## src/rtl/uart_pkg.sv

```systemverilog
// Shared UART definitions: FSM states, frame constants, parity helper.
// Used by both the transmit and receive paths.
package uart_pkg;

  localparam int DATA_BITS = 8;
  localparam int CLKS_PER_BIT_DEFAULT = 5208;

  typedef enum logic [2:0] {
    IDLE,
    START,
    DATA,
    PARITY,
    STOP
  } uart_state_e;

  function automatic logic even_parity(
    input logic [DATA_BITS-1:0] d
  );
    return ^d;
  endfunction

endpackage

```

## src/rtl/uart_baud_tick.sv

```systemverilog
// Bit-period counter: counts 0..CLKS_PER_BIT-1 and flags the
// terminal count. Held at zero while clear is asserted.
module uart_baud_tick
  import uart_pkg::*;
#(
  parameter int CLKS_PER_BIT = CLKS_PER_BIT_DEFAULT
) (
  input  logic clk,
  input  logic rst,
  input  logic clear,
  output logic tick
);

  localparam int CW =
    (CLKS_PER_BIT > 1) ? $clog2(CLKS_PER_BIT) : 1;
  localparam logic [CW-1:0] TERM = CW'(CLKS_PER_BIT - 1);

  logic [CW-1:0] cnt;

  assign tick = (cnt == TERM);

  always_ff @(posedge clk) begin
    if (rst || clear || tick) begin
      cnt <= '0;
    end else begin
      cnt <= cnt + CW'(1);
    end
  end

endmodule

```

## src/rtl/uart_tx.sv

```systemverilog
// UART transmitter: start, 8 data bits LSB-first, even parity,
// STOP_BITS stop bits. tx is driven straight from a flop.
module uart_tx
  import uart_pkg::*;
#(
  parameter int CLKS_PER_BIT = CLKS_PER_BIT_DEFAULT,
  parameter int STOP_BITS    = 1
) (
  input  logic       clk,
  input  logic       rst,
  input  logic [7:0] tx_data,
  input  logic       tx_start,
  output logic       tx_ready,
  output logic       tx_done,
  output logic       tx
);

  localparam logic [2:0] LAST_BIT = 3'(DATA_BITS - 1);
  localparam logic       LAST_STOP = 1'(STOP_BITS - 1);

  uart_state_e state, state_n;
  logic [7:0]  sh, sh_n;
  logic        par, par_n;
  logic [2:0]  bit_idx, bit_idx_n;
  logic        stop_cnt, stop_cnt_n;
  logic        tx_q, tx_n;
  logic        done_q, done_n;
  logic        tick;

  uart_baud_tick #(
    .CLKS_PER_BIT(CLKS_PER_BIT)
  ) u_baud (
    .clk  (clk),
    .rst  (rst),
    .clear(state == IDLE),
    .tick (tick)
  );

  assign tx_ready = (state == IDLE);
  assign tx_done  = done_q;
  assign tx       = tx_q;

  always_ff @(posedge clk) begin
    if (rst) begin
      state    <= IDLE;
      sh       <= '0;
      par      <= 1'b0;
      bit_idx  <= '0;
      stop_cnt <= 1'b0;
      tx_q     <= 1'b1;
      done_q   <= 1'b0;
    end else begin
      state    <= state_n;
      sh       <= sh_n;
      par      <= par_n;
      bit_idx  <= bit_idx_n;
      stop_cnt <= stop_cnt_n;
      tx_q     <= tx_n;
      done_q   <= done_n;
    end
  end

  // tx_n is the line level for the bit that begins at the next edge
  always_comb begin
    state_n    = state;
    sh_n       = sh;
    par_n      = par;
    bit_idx_n  = bit_idx;
    stop_cnt_n = stop_cnt;
    tx_n       = tx_q;
    done_n     = 1'b0;
    unique case (state)
      IDLE: begin
        tx_n = 1'b1;
        if (tx_start) begin
          state_n   = START;
          sh_n      = tx_data;
          par_n     = even_parity(tx_data);
          bit_idx_n = '0;
          tx_n      = 1'b0;
        end
      end
      START: begin
        if (tick) begin
          state_n = DATA;
          tx_n    = sh[0];
        end
      end
      DATA: begin
        if (tick) begin
          if (bit_idx == LAST_BIT) begin
            state_n   = PARITY;
            bit_idx_n = '0;
            tx_n      = par;
          end else begin
            bit_idx_n = bit_idx + 3'd1;
            sh_n      = sh >> 1;
            tx_n      = sh[1];
          end
        end
      end
      PARITY: begin
        if (tick) begin
          state_n    = STOP;
          stop_cnt_n = 1'b0;
          tx_n       = 1'b1;
        end
      end
      STOP: begin
        tx_n = 1'b1;
        if (tick) begin
          if (stop_cnt == LAST_STOP) begin
            state_n = IDLE;
            done_n  = 1'b1;
          end else begin
            stop_cnt_n = stop_cnt + 1'b1;
          end
        end
      end
      default: begin
        state_n = IDLE;
        tx_n    = 1'b1;
      end
    endcase
  end

endmodule
```

## config.mk

```make
export PLATFORM = ihp-sg13g2
export DESIGN_NAME = uart_tx
export DESIGN_NICKNAME = d
export VERILOG_FILES = /design/src/rtl/uart_pkg.sv /design/src/rtl/uart_baud_tick.sv /design/src/rtl/uart_tx.sv
export SDC_FILE = /design/constraint.sdc
export NUM_CORES = 1
export LEC_CHECK = 0
export BUFFER_PORTS_ARGS = -buffer_cell sg13g2_buf_2
export CAP_MARGIN = 20
export CORE_MARGIN = 20
export CORE_UTILIZATION = 30
export CTS_CLUSTER_SIZE = 4
export DETAILED_ROUTE_END_ITERATION = 7
export PLACE_DENSITY_LB_ADDON = 0.25
export SKIP_CTS_REPAIR_TIMING = 1
export SYNTH_ARGS = -nofsm -noshare
export SYNTH_HDL_FRONTEND = slang
export SYNTH_HIERARCHICAL = 1
export SYNTH_SLANG_ARGS = --single-unit
```

## constraint.sdc

```tcl
create_clock -name clk -period 1.8 [get_ports clk]
set_input_delay 0.09 -clock clk [delete_from_list [all_inputs] [get_ports clk]]
set_output_delay 0.09 -clock clk [all_outputs]
set_load 0.01 [all_outputs]
```

After elaboration in Yosys (flattened, before gate mapping):

Index checks and enable logic that the tools add are counted.

* add/sub/neg operators: 3
* equality and inequality tests: 14
* multiplexer cells: 27
* bitwise logic cells: 2
* reductions and logical operators: 13

Operator list (count)
* 2-to-1 mux 3 bit: 10
* 2-to-1 mux 8 bit: 3
* case mux 8 bit (2 select lines): 1
* case mux 3 bit (5 select lines): 1
* adder 13 x 1 -> 13 bit (second input constant): 1
* == test 13 bit (second input constant): 1
* 2-to-1 mux 1 bit: 9
* AND reduction 3 bit: 3
* inequality test 2 x 1 -> 1 bit (second input constant): 4
* inequality test 2 bit (second input constant): 4
* parity 8 bit: 1
* AND reduction 7 bit: 1
* == test 3 x 2 -> 1 bit (second input constant): 2
* == test 3 bit (second input constant): 2
* case mux 3 bit (2 select lines): 1
* case mux 1 bit (4 select lines): 1
* AND reduction 4 bit: 1
* nonzero test 2 bit: 2
* adder 3 x 1 -> 3 bit (second input constant): 1
* == test 3 x 1 -> 1 bit (second input constant): 1
* logical NOT 3 bit: 1
* OR reduction 3 bit: 1
* logical OR 1 bit: 2
* inverter 1 bit: 2
* 3 further kinds: 3

* bits in registers: 31
* input port bits: 11
* output and inout bits: 3
* logic and storage cells: 67

Logic depth before layout (Yosys ltp):

Gate-level depths: netlist of run 1.

* word-level depth: 4
* gate-level depth with buffers: 9
* mapped depth without buffers: 7

Modules after synthesis:

Netlist of run 1, hierarchy kept.

Modules (own cells, without submodules)
* uart_tx: times used 1, cells each 118, area each 1899.6 um^2, seq. area each 832.8 um^2
* uart_baud_tick: times used 1, cells each 68, area each 1164.8 um^2, seq. area each 636.9 um^2

Worst setup path before layout of run 1:

OpenSTA, ideal clock, no wires.

* path kind: flip-flop to flip-flop
* from: register u_baud.cnt[1]
* to: register sh[3]
* setup time: 0.128 ns
* arrival time: 1.494 ns
* data required time: 1.672 ns
* setup slack: 0.178 ns
* cell stages (with the launch flop): 10
* path buffers: 2
* clock period less this slack: 1.622 ns
* cells stage by stage: dfrbpq_1 nand4_1 or4_1 nor2_1 nand2_1 a221oi_1 buf_2 buf_8 and3_1 nor3_2

* word-level cells in the longest chain between the ends: 3

RTL lines
* from (decl): RTL line uart_baud_tick.sv:18 `logic [CW-1:0] cnt;`
* from (signal assigned): RTL line uart_baud_tick.sv:26 `cnt <= cnt + CW'(1);`
* == test 13 bit: RTL line uart_baud_tick.sv:20 `assign tick = (cnt == TERM);`
* net tick: RTL line uart_tx.sv:28 `logic tick;`
* inequality test 2 x 1 -> 1 bit (no source line)
* AND reduction 4 bit (no source line)
* to (signal assigned): RTL line uart_tx.sv:54 `sh <= sh_n;`
* to (decl): RTL line uart_tx.sv:22 `logic [7:0] sh, sh_n;`

The timed path passes the listed nets, and every way through them passes these cells.
A chain may end at the register's enable or synchronous reset.

Worst setup path in the final report of run 1:

* from: register u_baud.cnt[1]
* to: register sh[5]

The elaborated chain is that of the path after synthesis.

==> results of run 1 <==
==> power groups by stage <==
stage               combinational, mW  clock [mW]  sequential, mW
floorplan                      0.0660           0           0.939
detailed placement             0.0893           0           0.941
finish                         0.0897       0.346           0.931
CTS                            0.0900       0.360           0.931
global placement               0.0893           0           0.941
global route                    0.102       0.391           0.932
==> metal layers <==
metal / wire length (µm) / global-route usage [%]
Metal5: 0 / 0
Metal3: 2010 / 5.53
Metal4: 10 / 0
Metal2: 2890 / 10.0
==> worst min-delay path: cells and delay by family <==
family / cells / cell delay, ps
AO/OA/AOI/OAI: 1 / 50
buffers and inverters: 1 / 70
AND/OR/NAND/NOR: 1 / 40
==> cell families after synthesis <==
logic type	synth area share, %
compound gates	7.22
xor+xnor	9.47
buf+inv	4.80
flops	48.0
mux	0.592
other cells	0.474
simple gates	29.5
==> stage by stage <==
| step | hold slack (ps) | std cells |
|---|---|---|
| floorplan | 146 | 214 |
| global placement | 292 | 232 |
| detailed placement | 293 | 232 |
| CTS | 49.5 | 243 |
| global route | 55.4 | 243 |
| finish | 56.3 | 243 |
==> cell type report <==
cell class,count,share of cell area [%]
multi-input cells,137,40.7
inverters,10,1.55
repair buffers,25,5.82
flip-flops and latches,30,41.7
clock buffers,9,3.71
clock inverters,2,0.309
tie cells,30,6.18
==> worst paths after layout <==
kind         slack (ps)  cells past startpoint  endpoint
max                 260                      8     sh[5]
min                  60                      3     sh[7]
max reg2reg         260                      8     sh[5]
min reg2reg         310                      2     sh[7]
==> synth_stat cells, types with 4 or more instances <==
cell type,n
a21oi_1,4
and2_1,4
and3_1,9
dfrbpq_1,30
inv_1,10
nand2_1,6
nand3_1,13
nor2_1,31
nor3_1,6
nor3_2,7
o21ai_1,12
xnor2_1,19
==> sequential cells by signal, summed over array words and instances (netlist names) <==
register    cells
tx_done         1
par             1
u_baud/cnt     13
state           3
bit_idx         3
sh              8
tx              1
==> summary.txt, run 1 <==
Placed design
  • DP Worst Slack: 262 ps
  • Area post-placement: 3380 µm²
  • PortBufs: 13
  • HPWL Detailed: about 3700 µm
  • GPL Wtd Cong: 0.453

Timing
  • Clock skew: 5.18 ps
  • Pins over their fanout limit: 0
  • Final worst-path setup slack: 255 ps
  • Worst slew margin relative to its limit: roughly nine tenths
  • Fmax: 647 MHz
  • Min Tclk post-route: 1540 ps
  • # setup viols final: 0
  • RSZ-0062 raised after global routing: false
  • Worst-Margin Slew: between 200 and 300 ps
  • Total negative slack: 0 ps
  • Final Max Tran Viols: 0
  • Fin crit share: 85.8%
  • Final Hold Fails: 0

Clocking
  • Clock-pin slew on the worst setup and hold paths: 40 ps
  • Clk buf depth: 2
  • Num Clock Sinks: 30
  • CTS root buffer: buf_4
  • H-tree depth: 3
  • CTS buffer count: 9
  • Clock latency on the worst-skew pair: 230 ps
  • TritonCTS clock tree: done

Power
  • VDD IR max: 0.00295 V
  • Power density over the cells: 388 nW/µm²
  • Combinational Power Share: 6.6%
  • Final Power: between 1 and 1.5 mW
  • Sw frac: around 16%
  • Clock power frac: 25.3%
  • P_leak: 405 nW
  • P_int: 1.15 mW
  • Sw power: 0.221 mW
  • Reg power frac: 68.1%

Critical path
  • Critical path arrival: about 1700 ps
  • Worst EP required: 1900 ps
  • CP cell instances: nand4_1, or4_1, nor2_1, nand2_1, a221oi_1, buf_1, and3_1, nor3_2
  • RR Startpoint: u_baud/cnt[1]
  • Worst Setup SP: u_baud/cnt[1]
  • Top cell family by delay on the critical path: simple AND/OR/NAND/NOR gates
  • CP Max Fanout: 8
  • CP Buf/Inv Count: 1
  • Slowest CP cell: a221oi_1
  • Max incr delay on CP: 240 ps
  • WS Path Type: reg -> reg
  • Critical path endpoint category: flop
  • Crit start category: flop

Floorplan
  • Die H: 141 µm
  • Initial Util: 30.9%
  • Row cnt: 26
  • Die footprint: 19900 µm²
  • Tap cells: 0
  • Ports: 14
  • Die width: 141 µm
  • CORE AREA: 9910 µm²

Layout
  • Most common cell after layout, fill and taps aside: nor2_1
  • Final net count: 254
  • Most frequent cells in the layout: 31 x nor2_1, 30 x dfrbpq_1, 30 x tiehi
  • Sequential Area: between 1000 and 1500 µm²
  • Fillcell total: 662
  • Final Core Density: between 30 and 40%
  • Post-Layout Inst Area: 3520 µm²
  • Area occupied by multi-input gates: ~1400 µm²
  • Antenna cells: 0
  • Area grow syn2layout: 14.9%
  • Fraction of layout cells with a size suffix above 1: between 10 and 15%

Detailed routing
  • Number of nets with antenna violations after routing: 0
  • Routed WL per cell: around 20 µm
  • TritonRoute pass-1 iters: 4
  • Number of remaining DRC errors: 0
  • Final wirelength: 4920 µm
  • Iter 0 DRT Violations: 60
  • Via count: approximately 1300
  • Vias per cell: 5.46

Synth
  • Yosys warnings: 4
  • Mapped Area: ~3100 µm²
  • Syn_area_per_cell: 16.5 µm²
  • Ys flop type: dfrbpq_1
  • Yosys cell types: 31
  • Largest area contributor in the netlist: dfrbpq_1
  • Largest cells by area after synthesis: dfrbpq_1 48%, xnor2_1 9.0%, nor2_1 7.3%, nand3_1 3.8%, and3_1 3.7%
  • Yosys top cell area share: between 40% and 50%
  • Seq cells post-synth: 30
  • Cells after Synth: 186
  • Seq/Total Area, Yosys: a little under half

Hold path
  • Min-delay src: tx_data[7]
  • HP Class: in -> reg

GRT
  • Global-route usage over all layers: 3.75%
  • First-pass GRT wire length: 8140 µm
  • Vias in the first global route: approximately 1400
  • Largest net degree at the start of global routing: 9
  • GRT Residual Overflow: 0
  • Initial antenna violation count: 0

Run
  • Maxcap violations: 0

Status
  • Status: finished clean
No activity file was read; power rests on OpenSTA's default activity.
==> run 2, diff against run 1 <==
--- a/config.mk
+++ b/config.mk
@@ -12,6 +12,7 @@
 export CTS_CLUSTER_SIZE = 4
 export DETAILED_ROUTE_END_ITERATION = 7
 export PLACE_DENSITY_LB_ADDON = 0.25
+export REMOVE_ABC_BUFFERS = 1
 export SKIP_CTS_REPAIR_TIMING = 1
 export SYNTH_ARGS = -nofsm -noshare
 export SYNTH_HDL_FRONTEND = slang
==> summary.txt, run 2 (synthesized netlist as in run 1, its figures left out) <==
Detailed routing
  • Via count: 1295 (-2.3%)
  • Routed WL per cell: 19.9 µm (-1.6%)
  • Number of remaining DRC errors: 0 (unchanged)
  • Iter 0 DRT Violations: 73 (+22%)
  • Number of nets with antenna violations after routing: 0 (unchanged)
  • Vias per cell: 5.33 (-2.3%)
  • Final wirelength: 4840 µm (-1.6%)
  • TritonRoute pass-1 iters: 4 (unchanged)

Critical path
  • RR Startpoint: u_baud/cnt[1]
  • WS Path Type: reg -> reg
  • Worst EP required: 1900 ps (about the same)
  • Crit start category: flop
  • FF-to-FF path depth: 9 (+1)
  • Worst Setup SP: u_baud/cnt[1]
  • Critical path endpoint category: flop
  • Critical path arrival: 1690 ps (+40 ps)
  • Reg-to-reg setup timing slack: 210 ps (-40 ps)
  • CP Max Fanout: 8 (unchanged)
  • Reg2reg end: sh[4]
  • Crit path to: sh[4]

Clocking
  • Clock-pin slew on the worst setup and hold paths: 40 ps (about the same)
  • TritonCTS clock tree: done
  • Num Clock Sinks: 30 (unchanged)
  • Clk buf depth: 2 (unchanged)
  • H-tree depth: 3 (unchanged)
  • CTS buffer count: 9 (unchanged)
  • Clock latency on the worst-skew pair: 220 ps (about the same)
  • CTS root buffer: buf_4

Placed design
  • DP Worst Slack: 195 ps (-66.9 ps)
  • Area post-placement: 3380 µm² (unchanged)
  • HPWL Detailed: 3750 µm (+0.94%)
  • PortBufs: 13 (unchanged)
  • GPL Wtd Cong: 0.465 (+2.5%)

Layout
  • Antenna cells: 0 (unchanged)
  • Largest register FFs: 13 (unchanged)
  • Fraction of layout cells with a size suffix above 1: 12.3% (unchanged)
  • Area grow syn2layout: 14.9% (unchanged)
  • Final Core Density: 35.5% (unchanged)
  • Most common cell after layout, fill and taps aside: nor2_1
  • Fillcell total: 674 (+1.8%)
  • Most frequent cells in the layout: 31 x nor2_1, 30 x dfrbpq_1, 30 x tiehi
  • Final net count: 254 (unchanged)
  • Post-Layout Inst Area: 3520 µm² (unchanged)
  • Top reg by flops: u_baud/cnt
  • Regs by FF count: u_baud/cnt: 13 flops, sh: 8 flops

Timing
  • Min Tclk post-route: 1590 ps (+43.6 ps)
  • Final Max Tran Viols: 0 (unchanged)
  • Fin crit share: 88.2% (+2.4 points)
  • Worst-Margin Slew: 300 ps (+30.1 ps)
  • Fmax: 630 MHz (-2.7%)
  • Pins over their fanout limit: 0 (unchanged)
  • Clock skew: 4.66 ps (-0.524 ps)
  • # setup viols final: 0 (unchanged)
  • Worst slew margin relative to its limit: 88.0% (-1.2 points)
  • Final worst-path setup slack: 212 ps (-43.6 ps)
  • RSZ-0062 raised after global routing: false
  • Final Hold Fails: 0 (unchanged)

GRT
  • Initial antenna violation count: 0 (unchanged)
  • Global-route usage over all layers: 3.74% (-0.010 points)
  • Largest net degree at the start of global routing: 9 (unchanged)
  • First-pass GRT wire length: 7980 µm (-2.0%)
  • GRT Residual Overflow: 0 (unchanged)
  • Vias in the first global route: 1365 (-5.7%)

Power
  • Final Power: 1.37 mW (-0.15%)
  • P_int: 1.15 mW (about the same)
  • Power density over the cells: 388 nW/µm² (-0.15%)
  • Sw power: 0.219 mW (-0.95%)
  • Clock power frac: 25.3% (about the same)
  • Reg power frac: 68.2% (about the same)
  • Combinational Power Share: 6.5% (about the same)
  • VDD IR max: 0.00156 V (-47%)
  • P_leak: 403 nW (-0.59%)
  • Sw frac: 16.0% (-0.13 points)

Run
  • Maxcap violations: 0 (unchanged)

Status
  • Status: finished clean

Floorplan
  • Die H: 141 µm (unchanged)
  • Ports: 14 (unchanged)
  • CORE AREA: 9910 µm² (unchanged)
  • Row cnt: 26 (unchanged)
  • Die footprint: 19900 µm² (unchanged)
  • Initial Util: 30.9% (unchanged)
  • Tap cells: 0 (unchanged)
  • Die width: 141 µm (unchanged)

Hold path
  • HP Class: in -> reg
run 2: cell counts in the layout (fill, tap and decap cells not counted):
No cell type changed its count.
run 2: through the flow:
stage | hold WS, ps | setup TNS, ps | instances
final | 62.7 | 0 | 243
after global routing | 51.3 | 0 | 243
after CTS | 51.5 | 0 | 243
after global placement | 295 | 0 | 232
after floorplan | 143 | -554 | 207
after detailed placement | 299 | 0 | 232
run 2: worst min path at each step:
stage                          start         end  slack (ps)  depth (start not counted)
after floorplan                  rst  bit_idx[1]         140                          1
after global placement    tx_data[7]       sh[7]         300                          3
after detailed placement  tx_data[7]       sh[7]         300                          3
after CTS                 tx_data[7]       sh[7]          50                          3
after global routing      tx_data[7]       sh[7]          50                          3
final                     tx_data[7]       sh[7]          60                          3
run 2: area by class of cell:
cell class                 instances  area (µm²)  share of cell area (%)
sequential                        30        1470                    41.7
multi-input combinational        137        1430                    40.7
tie                               30         218                    6.18
timing repair buffer              25         205                    5.82
clock buffer                       9         131                    3.71
inverter                          10        54.4                    1.55
clock inverter                     2        10.9                   0.309
run 2: worst max-delay path, stage by stage (launching register included):
cell and delay (ps):
dfrbpq_1 210, nand4_1 150, or4_1 200, nor2_1 100, nand2_1 110, a221oi_1 160
buf_1 180, buf_1 180, and3_1 150, nor3_2 30
run 2: power by group through the flow:
stage / clock network (mW) / logic [mW] / registers [mW]
5_1_grt: 0.396 / 0.0992 / 0.932
2_1_floorplan: 0 / 0.0584 / 0.939
6_report: 0.345 / 0.0884 / 0.932
4_1_cts: 0.362 / 0.0891 / 0.932
3_5_place_dp: 0 / 0.0886 / 0.941
3_3_place_gp: 0 / 0.0887 / 0.941
run 2: metal layers:
| metal | track usage, % | wire [µm] | vias to the layer above |
|---|---|---|---|
| Metal1 | - | - | 743 |
| Metal4 | 0 | 68 | 0 |
| Metal5 | 0 | 0 | - |
| Metal2 | 9.85 | 2750 | 542 |
| Metal3 | 5.64 | 2020 | 10 |
==> run 3, diff against run 2 <==
--- a/config.mk
+++ b/config.mk
@@ -7,6 +7,8 @@
 export LEC_CHECK = 0
 export BUFFER_PORTS_ARGS = -buffer_cell sg13g2_buf_2
 export CAP_MARGIN = 20
+export CELL_PAD_IN_SITES_DETAIL_PLACEMENT = 1
+export CELL_PAD_IN_SITES_GLOBAL_PLACEMENT = 2
 export CORE_MARGIN = 20
 export CORE_UTILIZATION = 30
 export CTS_CLUSTER_SIZE = 4
==> summary.txt, run 3 (synthesized netlist as in run 1, its figures left out) <==
Layout
  • Fillcell total: 722 (+7.1%)
  • Regs by FF count: u_baud/cnt: 13 flops, sh: 8 flops
  • Final net count: 254 (unchanged)
  • Most common cell after layout, fill and taps aside: nor2_1
  • Final Core Density: 35.5% (unchanged)
  • Fraction of layout cells with a size suffix above 1: 12.3% (unchanged)
  • Antenna cells: 0 (unchanged)
  • Post-Layout Inst Area: 3520 µm² (unchanged)
  • Area grow syn2layout: 14.9% (unchanged)
  • Top reg by flops: u_baud/cnt
  • Largest register FFs: 13 (unchanged)
  • Most frequent cells in the layout: 31 x nor2_1, 30 x dfrbpq_1, 30 x tiehi
  • Final std cells w/o fill: 243 (unchanged)

Timing
  • Min Tclk post-route: 1460 ps (-131 ps)
  • Worst slew margin relative to its limit: 88.2% (+0.16 points)
  • Pins over their fanout limit: 0 (unchanged)
  • Worst-Margin Slew: 296 ps (-4.01 ps)
  • Final Hold Fails: 0 (unchanged)
  • # setup viols final: 0 (unchanged)
  • Fin crit share: 81.0% (-7.3 points)
  • Final Max Tran Viols: 0 (unchanged)
  • Total negative slack: 0 ps (unchanged)
  • Clock skew: 6.19 ps (+1.53 ps)
  • Fmax: 686 MHz (+9.0%)
  • RSZ-0062 raised after global routing: false

Clocking
  • Num Clock Sinks: 30 (unchanged)
  • TritonCTS clock tree: done
  • CTS buffer count: 9 (unchanged)
  • Clk buf depth: 2 (unchanged)
  • Clock latency on the worst-skew pair: 220 ps (about the same)
  • H-tree depth: 3 (unchanged)
  • CTS root buffer: buf_4
  • Clock-pin slew on the worst setup and hold paths: 40 ps (about the same)

Placed design
  • Area post-placement: 3380 µm² (unchanged)
  • PortBufs: 13 (unchanged)
  • Cell count after placement: 232 (unchanged)
  • GPL Wtd Cong: 0.485 (+4.5%)
  • HPWL Detailed: 4080 µm (+8.9%)

Power
  • Power density over the cells: 388 nW/µm² (+0.14%)
  • Reg power frac: 68.1% (about the same)
  • P_leak: 387 nW (-4.0%)
  • Sw frac: 16.2% (+0.11 points)
  • Sw power: 0.221 mW (+0.83%)
  • VDD IR max: 0.00184 V (+18%)
  • Combinational Power Share: 6.6% (about the same)
  • Clock power frac: 25.3% (about the same)
  • P_int: 1.15 mW (about the same)

Detailed routing
  • TritonRoute pass-1 iters: 4 (unchanged)
  • Routed WL per cell: 21.9 µm (+9.9%)
  • Number of nets with antenna violations after routing: 0 (unchanged)
  • Vias per cell: 5.38 (+0.93%)
  • Number of remaining DRC errors: 0 (unchanged)
  • Iter 0 DRT Violations: 51 (-30%)
  • Final wirelength: 5320 µm (+9.9%)
  • Via count: 1307 (+0.93%)

Floorplan
  • Initial Util: 30.9% (unchanged)
  • Die H: 141 µm (unchanged)
  • Ports: 14 (unchanged)
  • CORE AREA: 9910 µm² (unchanged)
  • Die footprint: 19900 µm² (unchanged)
  • Tap cells: 0 (unchanged)
  • Row cnt: 26 (unchanged)
  • Die width: 141 µm (unchanged)

Critical path
  • WS Path Type: reg -> reg
  • Worst EP required: 1900 ps (about the same)
  • Crit start category: flop
  • Critical path endpoint category: flop
  • CP Max Fanout: 8 (unchanged)
  • Critical path arrival: 1560 ps (-130 ps)

GRT
  • Initial antenna violation count: 0 (unchanged)
  • Vias in the first global route: 1511 (+11%)
  • Grt Metal3 use: 6.85% (+1.2 points)
  • Largest net degree at the start of global routing: 9 (unchanged)
  • GR Util Metal2: 9.85% (unchanged)
  • Global-route usage over all layers: 4.09% (+0.35 points)
  • Global routing's busiest layer: Metal2
  • Grt Metal4 use: 0% (unchanged)
  • First-pass GRT wire length: 8910 µm (+12%)
  • GRT Residual Overflow: 0 (unchanged)

Status
  • Status: finished clean

Hold path
  • HP Class: in -> reg

Run
  • Maxcap violations: 0 (unchanged)
run 3: power groups by stage:
stage | combinational, mW | sequential [mW] | clock [mW]
CTS | 0.0910 | 0.931 | 0.368
finish | 0.0901 | 0.931 | 0.346
detailed placement | 0.0905 | 0.941 | 0
global placement | 0.0907 | 0.941 | 0
floorplan | 0.0584 | 0.939 | 0
global route | 0.103 | 0.932 | 0.394
run 3: path summary, 6_finish.rpt:
path,start,end,slack [ps],cells past startpoint
setup / recovery,u_baud/cnt[1],sh[3],340,8
hold / removal,tx_data[7],sh[7],60,3
setup reg to reg,u_baud/cnt[1],sh[3],340,8
hold reg to reg,sh[7],sh[7],320,2
run 3: metal layers:
metal   part of all wire (%)  wire, µm  vias to the layer above
Metal5                     0         0                        -
Metal4                  0.49        26                        0
Metal1                     -         -                      740
Metal3                    46      2450                        5
Metal2                    53      2840                      562
run 3: worst max-delay path: stages (launching register included):
cell      delay (ps)
dfrbpq_1         220
nand4_1          150
or4_1            210
nor2_1            90
nand2_1          100
a221oi_1         200
buf_1            180
and3_1           150
nor3_2            30
run 3: layout make-up:
class | instances | area [µm²] | share of cell area [%]
timing repair buffer | 25 | 205 | 5.82
inverter | 10 | 54.4 | 1.55
multi-input combinational | 137 | 1430 | 40.7
clock inverter | 2 | 10.9 | 0.309
tie | 30 | 218 | 6.18
clock buffer | 9 | 131 | 3.71
sequential | 30 | 1470 | 41.7
run 3: stage by stage:
step / hold slack, ps / setup WS, ps / total power [mW]
3_3_place_gp: 297 / 342 / 1.03
6_report: 61.9 / 343 / 1.37
4_1_cts: 56.9 / 324 / 1.39
2_1_floorplan: 143 / -74.4 / 0.997
5_1_grt: 53.3 / 209 / 1.43
3_5_place_dp: 300 / 336 / 1.03
